### config.mk
export PLATFORM = asap7
export DESIGN_NAME = mdio_arbiter_flat
export DESIGN_NICKNAME = d
export VERILOG_FILES = /design/src/rtl/mdio_pkg.sv /design/src/rtl/mdio_arbiter_if.sv /design/src/rtl/mdio_rr_pick.sv /design/src/rtl/mdio_arbiter.sv /design/src/flat_wrapper.sv
export SDC_FILE = /design/constraint.sdc
export NUM_CORES = 1
export LEC_CHECK = 0
export BUFFER_PORTS_ARGS = -buffer_cell BUFx2_ASAP7_75t_R
export CELL_PAD_IN_SITES_DETAIL_PLACEMENT = 0
export CELL_PAD_IN_SITES_GLOBAL_PLACEMENT = 2
export CORE_ASPECT_RATIO = 0.6
export CORE_MARGIN = 1.5
export CORE_UTILIZATION = 27
export CORNER = WC
export CTS_BUF_LIST = BUFx2_ASAP7_75t_R
export CTS_CLUSTER_DIAMETER = 10
export DETAILED_ROUTE_END_ITERATION = 10
export PLACE_DENSITY_LB_ADDON = 0.1
export SETUP_SLACK_MARGIN = 30.0
export SLEW_MARGIN = 20
export SYNTH_ARGS = -nofsm -noshare
export SYNTH_HDL_FRONTEND = slang
export SYNTH_HIERARCHICAL = 1
export SYNTH_MINIMUM_KEEP_SIZE = 0
export SYNTH_SLANG_ARGS = --single-unit
### constraint.sdc
# times in ps, capacitances in fF
create_clock -name MDC -period 510 [get_ports MDC]
set_input_delay 51 -clock MDC [delete_from_list [all_inputs] [get_ports MDC]]
set_output_delay 51 -clock MDC [all_outputs]
set_load 10 [all_outputs]
### src/rtl/mdio_pkg.sv
// mdio_pkg: shared MDIO frame layout, field codes and arbiter state encoding.
// Imported by the MDIO arbiter and any other block that builds or parses
// 32-bit clause-22 management frames.
package mdio_pkg;

  // Frame word layout, MSB first: ST OP PHYAD REGAD TA DATA.
  typedef struct packed {
    logic [1:0]  st;     // [31:30]
    logic [1:0]  op;     // [29:28]
    logic [4:0]  phyad;  // [27:23]
    logic [4:0]  regad;  // [22:18]
    logic [1:0]  ta;     // [17:16]
    logic [15:0] data;   // [15:0]
  } mdio_frame_t;

  localparam logic [1:0] ST_START = 2'b01;
  localparam logic [1:0] OP_WRITE = 2'b01;
  localparam logic [1:0] OP_READ  = 2'b10;

  typedef enum logic [2:0] {
    ARB_IDLE,
    ARB_CHECK,
    ARB_ISSUE,
    ARB_WAIT,
    ARB_COMPLETE
  } arb_state_t;

  function automatic logic frame_ok(input mdio_frame_t f);
    return (f.st == ST_START) && ((f.op == OP_WRITE) || (f.op == OP_READ));
  endfunction

endpackage

### src/rtl/mdio_arbiter_if.sv
// mdio_arbiter_if: requester + controller signal bundle for mdio_arbiter.
//   REQ/REQ_FRAME      : per-requester request level and 32-bit frame word
//   GNT/REQ_DONE       : one-hot owner and one-hot completion pulse
//   REQ_ERR/REQ_RD_DATA: completion status and read data
//   MDIO_START/T_DATA  : launch strobe and frame word to the MDIO controller
//   MDIO_DONE/RD_DATA  : controller completion pulse and read data
// slave modport: the arbiter. master modport: requesters + controller side.
interface mdio_arbiter_if #(
  parameter int unsigned NREQ = 4
);
  logic [NREQ-1:0]      REQ;
  logic [32*NREQ-1:0]   REQ_FRAME;
  logic [NREQ-1:0]      GNT;
  logic [NREQ-1:0]      REQ_DONE;
  logic                 REQ_ERR;
  logic [15:0]          REQ_RD_DATA;
  logic                 MDIO_START;
  logic [31:0]          T_DATA;
  logic                 MDIO_DONE;
  logic [15:0]          RD_DATA;

  modport slave (
    input  REQ, REQ_FRAME, MDIO_DONE, RD_DATA,
    output GNT, REQ_DONE, REQ_ERR, REQ_RD_DATA, MDIO_START, T_DATA
  );

  modport master (
    output REQ, REQ_FRAME, MDIO_DONE, RD_DATA,
    input  GNT, REQ_DONE, REQ_ERR, REQ_RD_DATA, MDIO_START, T_DATA
  );
endinterface

### src/rtl/mdio_rr_pick.sv
// mdio_rr_pick: combinational round-robin priority selector.
//   req : request vector
//   ptr : index holding highest priority this round
//   gnt : one-hot winner (first set bit from ptr upward, wrapping)
//   idx : binary index of the winner
//   any : at least one request present
module mdio_rr_pick #(
  parameter int unsigned N = 4
) (
  input  logic [N-1:0]         req,
  input  logic [$clog2(N)-1:0] ptr,
  output logic [N-1:0]         gnt,
  output logic [$clog2(N)-1:0] idx,
  output logic                 any
);
  localparam int unsigned PW = $clog2(N);

  always_comb begin
    int unsigned k;
    k   = 0;
    gnt = '0;
    idx = '0;
    any = 1'b0;
    for (int unsigned i = 0; i < N; i++) begin
      k = (32'(ptr) + i) % N;
      if (!any && req[k]) begin
        any    = 1'b1;
        gnt[k] = 1'b1;
        idx    = PW'(k);
      end
    end
  end
endmodule

### src/rtl/mdio_arbiter.sv
// mdio_arbiter: round-robin sharing of one MDIO controller among NREQ
// requesters. A granted frame is checked (ST=01, OP=write/read), launched
// with a one-cycle MDIO_START, and completed with a one-hot REQ_DONE pulse
// carrying REQ_ERR and, for reads, REQ_RD_DATA.
//   MDC   : clock, rising edge
//   RESET : asynchronous, active-high
//   bus   : mdio_arbiter_if.slave (requester and controller signals)
// Optional: define MDIO_ARB_TIMEOUT_EN to abort a WAIT that lasts
// TIMEOUT_CYC cycles (REQ_ERR=1, REQ_RD_DATA=16'hFFFF).
module mdio_arbiter
  import mdio_pkg::*;
#(
  parameter int unsigned NREQ        = 4,
  parameter int unsigned TIMEOUT_CYC = 96
) (
  input logic          MDC,
  input logic          RESET,
  mdio_arbiter_if.slave bus
);
  localparam int unsigned PW = $clog2(NREQ);

  // Empty marker block: elaboration names it if parameters leave the
  // supported range (2..8 requesters, 8-bit timeout counter).
  if (NREQ < 2 || NREQ > 8 || TIMEOUT_CYC < 1 || TIMEOUT_CYC > 255) begin : g_param_out_of_range
  end

  arb_state_t      state;
  logic [NREQ-1:0] gnt_q;
  logic [PW-1:0]   gidx_q;
  logic [PW-1:0]   ptr_q;
  mdio_frame_t     t_data_q;
  logic            start_q;
  logic [NREQ-1:0] done_q;
  logic            err_q;
  logic [15:0]     rd_data_q;
`ifdef MDIO_ARB_TIMEOUT_EN
  logic [7:0]      wait_cnt;
`endif

  logic [NREQ-1:0] pick_gnt;
  logic [PW-1:0]   pick_idx;
  logic            pick_any;

  mdio_rr_pick #(.N(NREQ)) u_pick (
    .req (bus.REQ),
    .ptr (ptr_q),
    .gnt (pick_gnt),
    .idx (pick_idx),
    .any (pick_any)
  );

  // REQ_DONE is registered on the transition into COMPLETE so it is visible
  // during the COMPLETE cycle, one edge after MDIO_DONE (or after CHECK).
  always_ff @(posedge MDC or posedge RESET) begin
    if (RESET) begin
      state     <= ARB_IDLE;
      gnt_q     <= '0;
      gidx_q    <= '0;
      ptr_q     <= '0;
      t_data_q  <= '0;
      start_q   <= 1'b0;
      done_q    <= '0;
      err_q     <= 1'b0;
      rd_data_q <= '0;
`ifdef MDIO_ARB_TIMEOUT_EN
      wait_cnt  <= '0;
`endif
    end else begin
      start_q <= 1'b0;
      done_q  <= '0;
      case (state)
        ARB_IDLE: begin
          if (pick_any) begin
            gnt_q    <= pick_gnt;
            gidx_q   <= pick_idx;
            t_data_q <= mdio_frame_t'(bus.REQ_FRAME[32*pick_idx +: 32]);
            state    <= ARB_CHECK;
          end
        end
        ARB_CHECK: begin
          if (frame_ok(t_data_q)) begin
            state <= ARB_ISSUE;
          end else begin
            err_q  <= 1'b1;
            done_q <= gnt_q;
            state  <= ARB_COMPLETE;
          end
        end
        ARB_ISSUE: begin
          start_q <= 1'b1;
`ifdef MDIO_ARB_TIMEOUT_EN
          wait_cnt <= '0;
`endif
          state   <= ARB_WAIT;
        end
        ARB_WAIT: begin
          // start_q is high in the first WAIT cycle; a DONE coincident with
          // the strobe cannot belong to this transaction.
          if (bus.MDIO_DONE && !start_q) begin
            if (t_data_q.op == OP_READ) rd_data_q <= bus.RD_DATA;
            err_q  <= 1'b0;
            done_q <= gnt_q;
            state  <= ARB_COMPLETE;
          end
`ifdef MDIO_ARB_TIMEOUT_EN
          else if (wait_cnt == 8'(TIMEOUT_CYC - 1)) begin
            err_q     <= 1'b1;
            rd_data_q <= 16'hFFFF;
            done_q    <= gnt_q;
            state     <= ARB_COMPLETE;
          end else begin
            wait_cnt <= wait_cnt + 8'd1;
          end
`endif
        end
        ARB_COMPLETE: begin
          gnt_q <= '0;
          ptr_q <= (gidx_q == PW'(NREQ - 1)) ? '0 : gidx_q + PW'(1);
          state <= ARB_IDLE;
        end
        default: state <= ARB_IDLE;
      endcase
    end
  end

  assign bus.GNT         = gnt_q;
  assign bus.REQ_DONE    = done_q;
  assign bus.REQ_ERR     = err_q;
  assign bus.REQ_RD_DATA = rd_data_q;
  assign bus.MDIO_START  = start_q;
  assign bus.T_DATA      = t_data_q;
endmodule
### src/flat_wrapper.sv
// flat-port wrapper written by rule: the top's interface ports become plain ports
module mdio_arbiter_flat import mdio_pkg::*;
#(
  parameter int unsigned NREQ        = 4,
  parameter int unsigned TIMEOUT_CYC = 96
)
  (MDC, RESET, bus_REQ, bus_REQ_FRAME, bus_MDIO_DONE, bus_RD_DATA, bus_GNT, bus_REQ_DONE, bus_REQ_ERR, bus_REQ_RD_DATA, bus_MDIO_START, bus_T_DATA);
  mdio_arbiter_if #(.NREQ(NREQ)) bus_i ();
  input logic MDC;
  input logic RESET;
  input wire logic [$bits(bus_i.REQ)-1:0] bus_REQ;
  input wire logic [$bits(bus_i.REQ_FRAME)-1:0] bus_REQ_FRAME;
  input wire logic [$bits(bus_i.MDIO_DONE)-1:0] bus_MDIO_DONE;
  input wire logic [$bits(bus_i.RD_DATA)-1:0] bus_RD_DATA;
  output wire logic [$bits(bus_i.GNT)-1:0] bus_GNT;
  output wire logic [$bits(bus_i.REQ_DONE)-1:0] bus_REQ_DONE;
  output wire logic [$bits(bus_i.REQ_ERR)-1:0] bus_REQ_ERR;
  output wire logic [$bits(bus_i.REQ_RD_DATA)-1:0] bus_REQ_RD_DATA;
  output wire logic [$bits(bus_i.MDIO_START)-1:0] bus_MDIO_START;
  output wire logic [$bits(bus_i.T_DATA)-1:0] bus_T_DATA;
  assign bus_i.REQ = bus_REQ;
  assign bus_i.REQ_FRAME = bus_REQ_FRAME;
  assign bus_i.MDIO_DONE = bus_MDIO_DONE;
  assign bus_i.RD_DATA = bus_RD_DATA;
  assign bus_GNT = bus_i.GNT;
  assign bus_REQ_DONE = bus_i.REQ_DONE;
  assign bus_REQ_ERR = bus_i.REQ_ERR;
  assign bus_REQ_RD_DATA = bus_i.REQ_RD_DATA;
  assign bus_MDIO_START = bus_i.MDIO_START;
  assign bus_T_DATA = bus_i.T_DATA;
  mdio_arbiter #(.NREQ(NREQ), .TIMEOUT_CYC(TIMEOUT_CYC)) u_core (.MDC(MDC), .RESET(RESET), .bus(bus_i));
endmodule
==> results by group, run 1 <==
Synthesis
  • Avg Inst Size Synth: 0.1222 µm²
  • Synth Instances: 528
  • Area contributors post-synth: DFFASRHQNx1, OA211x2, NAND2x1
  • Post-synth top area share: between 30% and 40%
  • Cell area after synthesis: 64.50 µm²
  • Synth Register Bits: 65
  • Ys Warns: 34
  • Count of cell types in the netlist: 32
  • Leading area contributor after synthesis: DFFASRHQNx1
  • Sequential element share of the synthesized area: 38.20%

Setup path
  • CP Capture Type: flop
  • Crit path top cell by count: OA211x2
  • Flop2flop setup slack: -1 ps
  • WP data arrival: 574 ps
  • Worst path max stage delay: a little over 100 ps
  • Crit path max-delay family: compound AO/OA/AOI/OAI gates
  • Worst-path cell chain: INVx2, INVx8, NAND2x2, AO21x1, OA211x2, BUFx10, NAND2x1, OA211x2, OR3x1, OAI21x1
  • Slowest cell on the critical path: DFFASRHQNx1
  • Crit Path Class: flop to flop
  • Worst path bufs/invs: 3
  • Crit Path Max Fanout: 44
  • Critical path startpoint category: flop
  • Worst Path Required: 573 ps

Detailed routing
  • Via density: 6.261
  • Final wirelength: 2033 µm
  • Via count: 5754
  • DR pass1 iterations: 3
  • # DRC: 0
  • DR iter-0 viols: around 130
  • WL per Instance: approximately 2.2 µm
  • Final ANT Viol Nets: 0

Floorplanning
  • DIE WIDTH: ~23 µm
  • Area of the die: approximately 340 µm²
  • Core area: 231.3 µm²
  • Die Y: 14.97 µm
  • Std cell rows: 43
  • Initial Util: between 20% and 30%
  • # IOs: 209

Timing
  • Clock skew: 10.46 ps
  • Setup TNS Final: -1.144 ps
  • Fin. Hold Viols: 0
  • Fin crit period: 511.1 ps
  • Rel. slew slack: between 30% and 40%
  • Slew @ Worst Pin: 215.1 ps
  • Final period util: 100.2%
  • Setup violators final: 1
  • PnR worst setup slack: -1.144 ps
  • Achievable Freq: 1956 MHz
  • RSZ-0062 raised after global routing: yes
  • Max-slew violations: 0

Power and ir drop
  • Power Density: 10040 nW/µm²
  • Pwr Total: 0.0008701 W
  • Peak supply drop: 0.003600 V
  • P_leak: 844.2 nW

CTS
  • Reg clk slew, reported paths: about 56 ps
  • Post-CTS Setup Repair Bufs: 0
  • CTS root buf: BUFx2
  • CTS Buf Count: 9
  • CTS tree: built
  • Latest clock arrival within the worst-skew pair: 101 ps
  • Clk sink count: 65
  • CTS Buffer Depth: 2
  • H-Tree Depth: 3

Run status
  • Status: finished, violations left
  • Failing checks: negative setup slack

Final layout
  • Proportion of layout cells with a drive suffix above 1: 46.70%
  • Post-Layout Cell Count: between 900 and 1000
  • Fill cells: 1300
  • FF+latch area: between 20 and 25 µm²
  • Diode count: 0
  • Multi-input gate area: 29.36 µm²
  • Final Cell Area: 86.68 µm²
  • Final core occ: 37.47%
  • Area Growth Syn to Fin: 34.38%
  • NumNets Final: 979

Place
  • Dpl cells: 868
  • Port Buffers: 208
  • Post-DP Area: between 80 and 90 µm²
  • Placed wire-length estimate: approximately 1600 µm
  • Final Wtd Congestion: about 0.55

Global routing
  • Total congestion overflow: 0
  • Largest net degree at the start of global routing: 45
  • Vias in the first global route: 5669
  • GRT Total Usage: 7.122%
  • First-pass GRT wire length: 3080 µm

Min path
  • Worst min path class: primary input to flop

Flow run
  • Max_cap viols: 0
## cells in the mapped netlist
cell type and n:
OA21x2 24, INVx2 2, INVx1 133, AND4x2 1, OAI22x1 2, AOI22x1 1, TIEHIx1 1, AND2x2 4
NAND2x2 2, AND3x1 3, BUFx3 7, OA211x2 67, NAND2x1 67, BUFx6f 11, BUFx12f 2, XOR2x2 2
BUFx2 13, AOI21x1 1, DFFASRHQNx1 65, NOR2x1 7, AND5x2 1, AO21x1 25, BUFx4f 4, AND2x4 1
AO22x1 5, OR5x1 1, OAI21x1 33, OR4x1 1, OR3x1 37, INVx3 3, OA22x2 1, INVx8 1
## report_power, final
part / leakage, nW / switching [W] / internal (W)
clock network: 14.5 / 0.0000442 / 0.0000174
registers: 144 / 0.0000362 / 0.000178
logic: 686 / 0.000372 / 0.000221
total: 844 / 0.000453 / 0.000417
## registers in the layout, summed over array words and instances (netlist names)
signal                  cells
u_core/bus.GNT              4
u_core/bus.MDIO_START       1
u_core/bus.REQ_DONE         4
u_core/bus.REQ_ERR          1
u_core/bus.REQ_RD_DATA     16
u_core/bus.T_DATA          32
u_core/gidx_q               2
u_core/ptr_q                2
u_core/state                3
## final cells by class
cell class	instances	share of cell area, %
Tie cell	65	3.280
Multi-Input combinational cell	286	33.88
Tap cell	86	2.893
Inverter	139	7.351
Sequential cell	65	28.43
Clock inverter	7	0.5214
Clock buffer	9	0.7569
Timing Repair Buffer	262	22.89
## worst register-to-register path, delay by kind of cell (launching register included)
kind | cells | stage delay, ps
compound gates | 4 | 145
buf+inv | 3 | 107
flops | 1 | 102
simple gates | 3 | 118
## through the flow
stage / hold WS (ps) / worst slack [ps]
global placement: 81.51 / 10.47
detailed placement: 81.80 / 7.846
finish: 17.01 / -1.144
floorplan: 65.85 / 20.57
CTS: 2.740 / 1.004
global route: 0.6233 / -23.12
## repair_timing
action,in CTS,in global routing
hold buffers,33,2
hold endpoints to repair,52,12
endpoints found under the setup margin,32,32
resized for setup,3,0
## per-layer routing
layer | routed length (µm) | track usage, % | up-vias
M6 | 0 | 0 | 0
M5 | 136 | 3.103 | 0
M2 | 838 | 15.79 | 3064
M7 | 0 | 0 | -
M1 | - | - | 2230
M3 | 868 | 12.52 | 323
M4 | 189 | 3.796 | 137
## cell usage in the layout (no fill, tap or decap)
master       instances
BUFx2              258
AOI22x1              1
XOR2x2               2
AND2x4               1
INVx2                7
TIEHIx1             65
AOI21x1              1
AND4x2               1
BUFx10               1
NOR2x1               7
INVx8                1
OA21x2              24
AO22x1               5
AND5x2               1
AND3x1               3
NAND2x1             67
OAI22x1              2
BUFx5                1
OA211x2             67
AND2x2               4
BUFx3                4
OA22x2               1
OR3x1               37
OR5x1                1
INVx4                2
OR4x1                1
INVx3                5
DFFASRHQNx1         65
INVx1              131
OAI21x1             33
NAND2x2              2
BUFx6f               7
AO21x1              25
## cells by family after synthesis
logic type      Yosys count  share of synthesized area, %
compound gates          159                         27.37
buf+inv                 176                         16.21
other cells               1                       0.06781
xor+xnor                  2                        0.4973
simple gates            125                         17.65
flops                    65                         38.20
## worst paths after layout
path	from	end	depth (start not counted)
max	u_core/ptr_q[1]	u_core/bus.T_DATA[11]	10
min	bus_REQ_FRAME[46]	u_core/bus.T_DATA[14]	5
max reg2reg	u_core/ptr_q[1]	u_core/bus.T_DATA[11]	10
min reg2reg	u_core/bus.GNT[3]	u_core/bus.REQ_DONE[3]	1
max in group asynchronous	RESET	u_core/bus.T_DATA[16]	5
min in group asynchronous	RESET	u_core/bus.REQ_RD_DATA[12]	4
Power figures use the tool's default switching activity.
==> run 2, diff against run 1 <==
Settings changed: PLACE_DENSITY_LB_ADDON 0.1 to 0.25.
==> results by group, run 2 (synthesized netlist as in run 1, its figures left out) <==
Floorplanning
  • Core area: 231.3 µm²
  • # IOs: around 210
  • Area of the die: 343.7 µm²
  • Std cell rows: 43
  • DIE WIDTH: 22.95 µm
  • Initial Util: approximately 28%
  • Die Y: between 10 and 15 µm

Setup path
  • Worst Path Required: 574 ps
  • Critical path startpoint category: flop
  • CP Capture Type: flop
  • Crit Path Class: flop to flop
  • Crit Path Max Fanout: 6
  • WP data arrival: 584 ps

Final layout
  • Proportion of layout cells with a drive suffix above 1: 48.94%
  • Area Growth Syn to Fin: 38.70%
  • Most frequent cells in the layout: BUFx2, INVx1, OA211x2, DFFASRHQNx1, TIEHIx1
  • NumNets Final: ~1000
  • Final core occ: 38.67%
  • Final Cell Area: 89.46 µm²
  • Most common cell after layout, fill and taps aside: BUFx2
  • Number of flip-flops in the largest register: 32
  • Diode count: 0
  • Fill cells: 1285

Timing
  • Achievable Freq: 1924 MHz
  • Slew @ Worst Pin: 184.8 ps
  • Max-slew violations: 0
  • Final period util: 101.9%
  • Fin. Hold Viols: 0
  • Rel. slew slack: 42.25%
  • Setup violators final: 28
  • Fin crit period: 519.8 ps
  • PnR worst setup slack: -9.773 ps
  • RSZ-0062 raised after global routing: yes
  • Clock skew: approximately 10 ps

Power and ir drop
  • P_leak: 889.9 nW
  • Pwr Total: 0.0009088 W
  • Internal cell power: 0.0004387 W
  • Peak supply drop: 0.003421 V
  • Clock share of power: 7.2%
  • Gate power share: 69.0%
  • Sequential share of power: 23.8%
  • Switching Fraction: 51.64%
  • NetSw: around 0.00047 W
  • Power Density: approximately 10000 nW/µm²

CTS
  • CTS root buf: BUFx2
  • Reg clk slew, reported paths: 59 ps
  • CTS Buffer Depth: 2
  • Clk sink count: 65
  • CTS tree: built
  • H-Tree Depth: 3
  • CTS Buf Count: 9
  • Latest clock arrival within the worst-skew pair: about 99 ps

Detailed routing
  • # DRC: 0
  • Via count: 6021
  • Final ANT Viol Nets: 0
  • Final wirelength: 2153 µm
  • DR pass1 iterations: 2
  • DR iter-0 viols: 134
  • WL per Instance: around 2.3 µm
  • Via density: 6.433

Run status
  • Status: finished, violations left
  • Failing checks: negative setup slack

Global routing
  • Largest net degree at the start of global routing: 38
  • GRT Total Usage: 7.496%
  • First-pass GRT wire length: 3264 µm
  • Total congestion overflow: 0
  • Vias in the first global route: 5942

Min path
  • Worst min path class: primary input to async pin

Place
  • Placed wire-length estimate: 1602 µm
  • Final Wtd Congestion: 0.5466
  • Port Buffers: 208
  • Post-DP Area: 82.73 µm²

Flow run
  • Max_cap viols: 0
run 2: cell type report:
type	instances	area [µm²]	share of cell area, %
multi-input combinational	288	30.14	33.69
sequential	65	24.64	27.54
timing repair buffer	276	21.65	24.20
inverter	139	6.401	7.154
tie	65	2.843	3.178
tap	86	2.508	2.803
clock buffer	9	0.6561	0.7334
clock inverter	7	0.5686	0.6356
timing repair inverter	1	0.05832	0.06519
run 2: power by group through the flow:
stage | clock, W | sequential, W | combinational (W)
after global placement | 0 | 0.000220 | 0.000587
after CTS | 0.0000684 | 0.000217 | 0.000627
after floorplan | 0 | 0.000212 | 0.000520
after detailed placement | 0 | 0.000220 | 0.000590
final | 0.0000657 | 0.000216 | 0.000627
after global routing | 0.0000725 | 0.000220 | 0.000656
run 2: through the flow:
stage / TNS, ps / setup slack (ps) / cells / hold slack [ps]
final: -123.4 / -9.773 / 936 / 8.382
after global routing: -661.3 / -26.33 / 936 / 3.345
after CTS: -116.6 / -9.026 / 932 / 0.9726
after detailed placement: -11.68 / -4.219 / 868 / 82.17
after global placement: 0 / 1.991 / 868 / 82.17
after floorplan: 0 / 20.57 / 592 / 65.85
run 2: critical path, stage by stage (launching register included):
cell and delay (ps):
DFFASRHQNx1 109, INVx3 37, INVx8 16, NAND2x2 16, AO21x2 35, BUFx3 28
OA211x2 64, BUFx6f 42, NAND2x1 13, OA211x2 52, OR3x1 53, OAI21x1 15
run 2: path summary, 6_finish.rpt:
kind / to / cells past startpoint / slack, ps / startpoint
max: u_core/bus.T_DATA[2] / 11 / -10 / u_core/ptr_q[1]
min in group MDC: u_core/bus.GNT[2] / 3 / 18 / bus_REQ[2]
max in group asynchronous: u_core/bus.T_DATA[0] / 4 / 325 / RESET
max reg2reg: u_core/bus.T_DATA[2] / 11 / -10 / u_core/ptr_q[1]
min: u_core/bus.REQ_RD_DATA[5] / 3 / 8 / RESET
min reg2reg: u_core/bus.T_DATA[4] / 1 / 80 / u_core/bus.T_DATA[4]
run 2: what timing repair did:
| item | CTS | global route |
|---|---|---|
| hold buffers | 32 | 1 |
| resized for setup | 33 | 8 |
| setup buffers | 5 | 2 |
| cloned | 11 | 1 |
| setup endpoints to repair | 32 | 32 |
| endpoints found under the hold margin | 52 | 1 |
| pin swaps | 37 | 24 |
run 2: routing by layer:
layer	routed length, µm	global-route usage, %	vias up
M4	227	3.585	142
M7	0	0	-
M5	153	3.255	0
M3	887	13.01	430
M1	-	-	2270
M6	0	0	0
M2	885	17.22	3179
==> run 3, diff against run 2 <==
Settings changed: CELL_PAD_IN_SITES_DETAIL_PLACEMENT 0 to 2, CTS_CLUSTER_SIZE set to 24.
==> results by group, run 3 (synthesized netlist as in run 1, its figures left out) <==
Run status
  • Status: finished, violations left
  • Failing checks: negative setup slack

Global routing
  • GRT Total Usage: 8.112%
  • Total congestion overflow: 0
  • Largest net degree at the start of global routing: 38
  • First-pass GRT wire length: around 3500 µm
  • Vias in the first global route: ~6200

Setup path
  • CP Capture Type: flop
  • Crit Path Max Fanout: 7
  • Worst Path Required: 571 ps
  • R2r worst-path depth: 11
  • Flop2flop setup slack: -7 ps
  • Worst R2R Start: u_core/ptr_q[1]
  • Critical path startpoint category: flop
  • Crit Path Class: flop to flop
  • Critical R2R Capture: u_core/bus.T_DATA[24]
  • WP data arrival: 578 ps

Final layout
  • Diode count: 0
  • Proportion of layout cells with a drive suffix above 1: 48.77%
  • NumNets Final: 998
  • Final Cell Area: 90.41 µm²
  • Most common cell after layout, fill and taps aside: BUFx2
  • FF+latch area: 24.64 µm²
  • Fill cells: 1558
  • Area Growth Syn to Fin: 40.17%
  • Number of flip-flops in the largest register: 32
  • Most frequent cells in the layout: BUFx2, INVx1, OA211x2, DFFASRHQNx1, TIEHIx1
  • Multi-input gate area: 29.95 µm²

CTS
  • Clk sink count: 65
  • Reg clk slew, reported paths: 53 ps
  • CTS Buf Count: 9
  • H-Tree Depth: 3
  • Latest clock arrival within the worst-skew pair: approximately 99 ps
  • CTS Buffer Depth: 2
  • CTS root buf: BUFx2
  • CTS tree: built

Place
  • Post-DP Area: 82.73 µm²
  • Final Wtd Congestion: 0.5466
  • Placed wire-length estimate: 1754 µm
  • Worst slack, placed: -12.51 ps
  • Port Buffers: 208

Detailed routing
  • Final ANT Viol Nets: 0
  • DR pass1 iterations: 3
  • DR iter-0 viols: 117
  • # DRC: 0
  • Wl on M2: approximately 940 µm
  • WL per Instance: ~2.5 µm
  • Final wirelength: 2348 µm
  • Via count: 6068
  • WL M3: roughly 1100 µm
  • Via density: 6.476
  • Wire length on M4: 200 µm

Timing
  • Fin. Hold Viols: 0
  • Setup violators final: 20
  • PnR worst setup slack: -6.820 ps
  • Slew @ Worst Pin: 185.8 ps
  • Rel. slew slack: 41.95%
  • Final period util: 101.3%
  • Max-slew violations: 0
  • Achievable Freq: 1935 MHz
  • RSZ-0062 raised after global routing: yes
  • Clock skew: 8.962 ps
  • Fin crit period: 516.8 ps

Floorplanning
  • # IOs: around 210
  • Std cell rows: 43
  • Initial Util: 27.88%
  • DIE WIDTH: 22.95 µm
  • Core area: 231.3 µm²
  • Die Y: around 15 µm
  • Area of the die: 343.7 µm²

Power and ir drop
  • Peak supply drop: between 0.002 and 0.003 V
  • P_leak: 913.4 nW
  • Power Density: 10230 nW/µm²

Flow run
  • Max_cap viols: 0

Min path
  • Worst min path class: primary input to async pin
-- run 3: cell types whose count changed in the layout (fill, tap and decap cells not counted), moves of 2 or more --
| cell | change |
|---|---|
| BUFx12f | +8 |
| BUFx2 | +2 |
| BUFx6f | -6 |
| INVx4 | -3 |
-- run 3: routing by layer --
layer / up-vias / track usage, % / share of wire (%)
M1: 2270 / - / -
M2: 3310 / 17.54 / 40
M3: 343 / 15.41 / 45
M4: 145 / 3.685 / 8.5
M5: 0 / 3.173 / 6.1
M6: 0 / 0 / 0
M7: - / 0 / 0
-- run 3: how the worst max path moves through the flow --
stage | start | end | slack [ps] | cells past startpoint
2_1_floorplan | u_core/ptr_q[1] | u_core/bus.T_DATA[10] | 21 | 11
3_3_place_gp | u_core/ptr_q[1] | u_core/bus.T_DATA[15] | 2 | 10
3_5_place_dp | u_core/ptr_q[1] | u_core/bus.T_DATA[24] | -13 | 10
4_1_cts | u_core/ptr_q[1] | u_core/bus.T_DATA[5] | -8 | 9
5_1_grt | u_core/ptr_q[1] | u_core/bus.T_DATA[2] | -24 | 11
6_report | u_core/ptr_q[1] | u_core/bus.T_DATA[24] | -7 | 11
-- run 3: area by class of cell --
| cell class | count | area share (%) |
|---|---|---|
| multi-input cells | 287 | 33.12 |
| flip-flops and latches | 65 | 27.25 |
| repair buffers | 278 | 25.25 |
| inverters | 139 | 7.112 |
| tie cells | 65 | 3.145 |
| well taps | 86 | 2.774 |
| clock buffers | 10 | 0.8063 |
| clock inverters | 5 | 0.3387 |
| repair inverters | 2 | 0.1935 |
-- run 3: report_power, final --
group | internal [W] | switching, W | total (W)
Combinational | 0.000255 | 0.000392 | 0.000648
Sequential | 0.000178 | 0.0000383 | 0.000217
Clock | 0.0000176 | 0.0000423 | 0.0000599
-- run 3: critical path, stage by stage (launching register included) --
cell         delay [ps]
DFFASRHQNx1         108
INVx3                36
INVx8                16
NAND2x2              18
AO21x1               31
OA211x2              63
BUFx12f              44
BUFx12f              30
NAND2x1              14
OA211x2              52
OR3x1                51
OAI21x1              14
-- run 3: stage by stage --
step | cells | utilization [%] | power, W | TNS [ps] | hold slack [ps]
floorplan | 592 | - | 0.0007327 | 0 | 65.85
detailed placement | 868 | 35.76 | 0.0008143 | -49.89 | 82.56
finish | 937 | 39.08 | 0.0009247 | -57.21 | 9.862
global placement | 868 | 35.76 | 0.0008063 | 0 | 82.17
global route | 937 | 39.08 | 0.0009639 | -580.9 | -0.5743
CTS | 927 | 38.48 | 0.0009221 | -76.59 | 0.02003
-- run 3: repair_timing --
item / in CTS / in global routing
hold endpoints to repair: 52 / 6
pin swaps: 21 / 32
hold buffers: 27 / 6
setup endpoints to repair: 32 / 32
setup buffers: 9 / 2
resized for setup: 34 / 14
cloned: 8 / 2
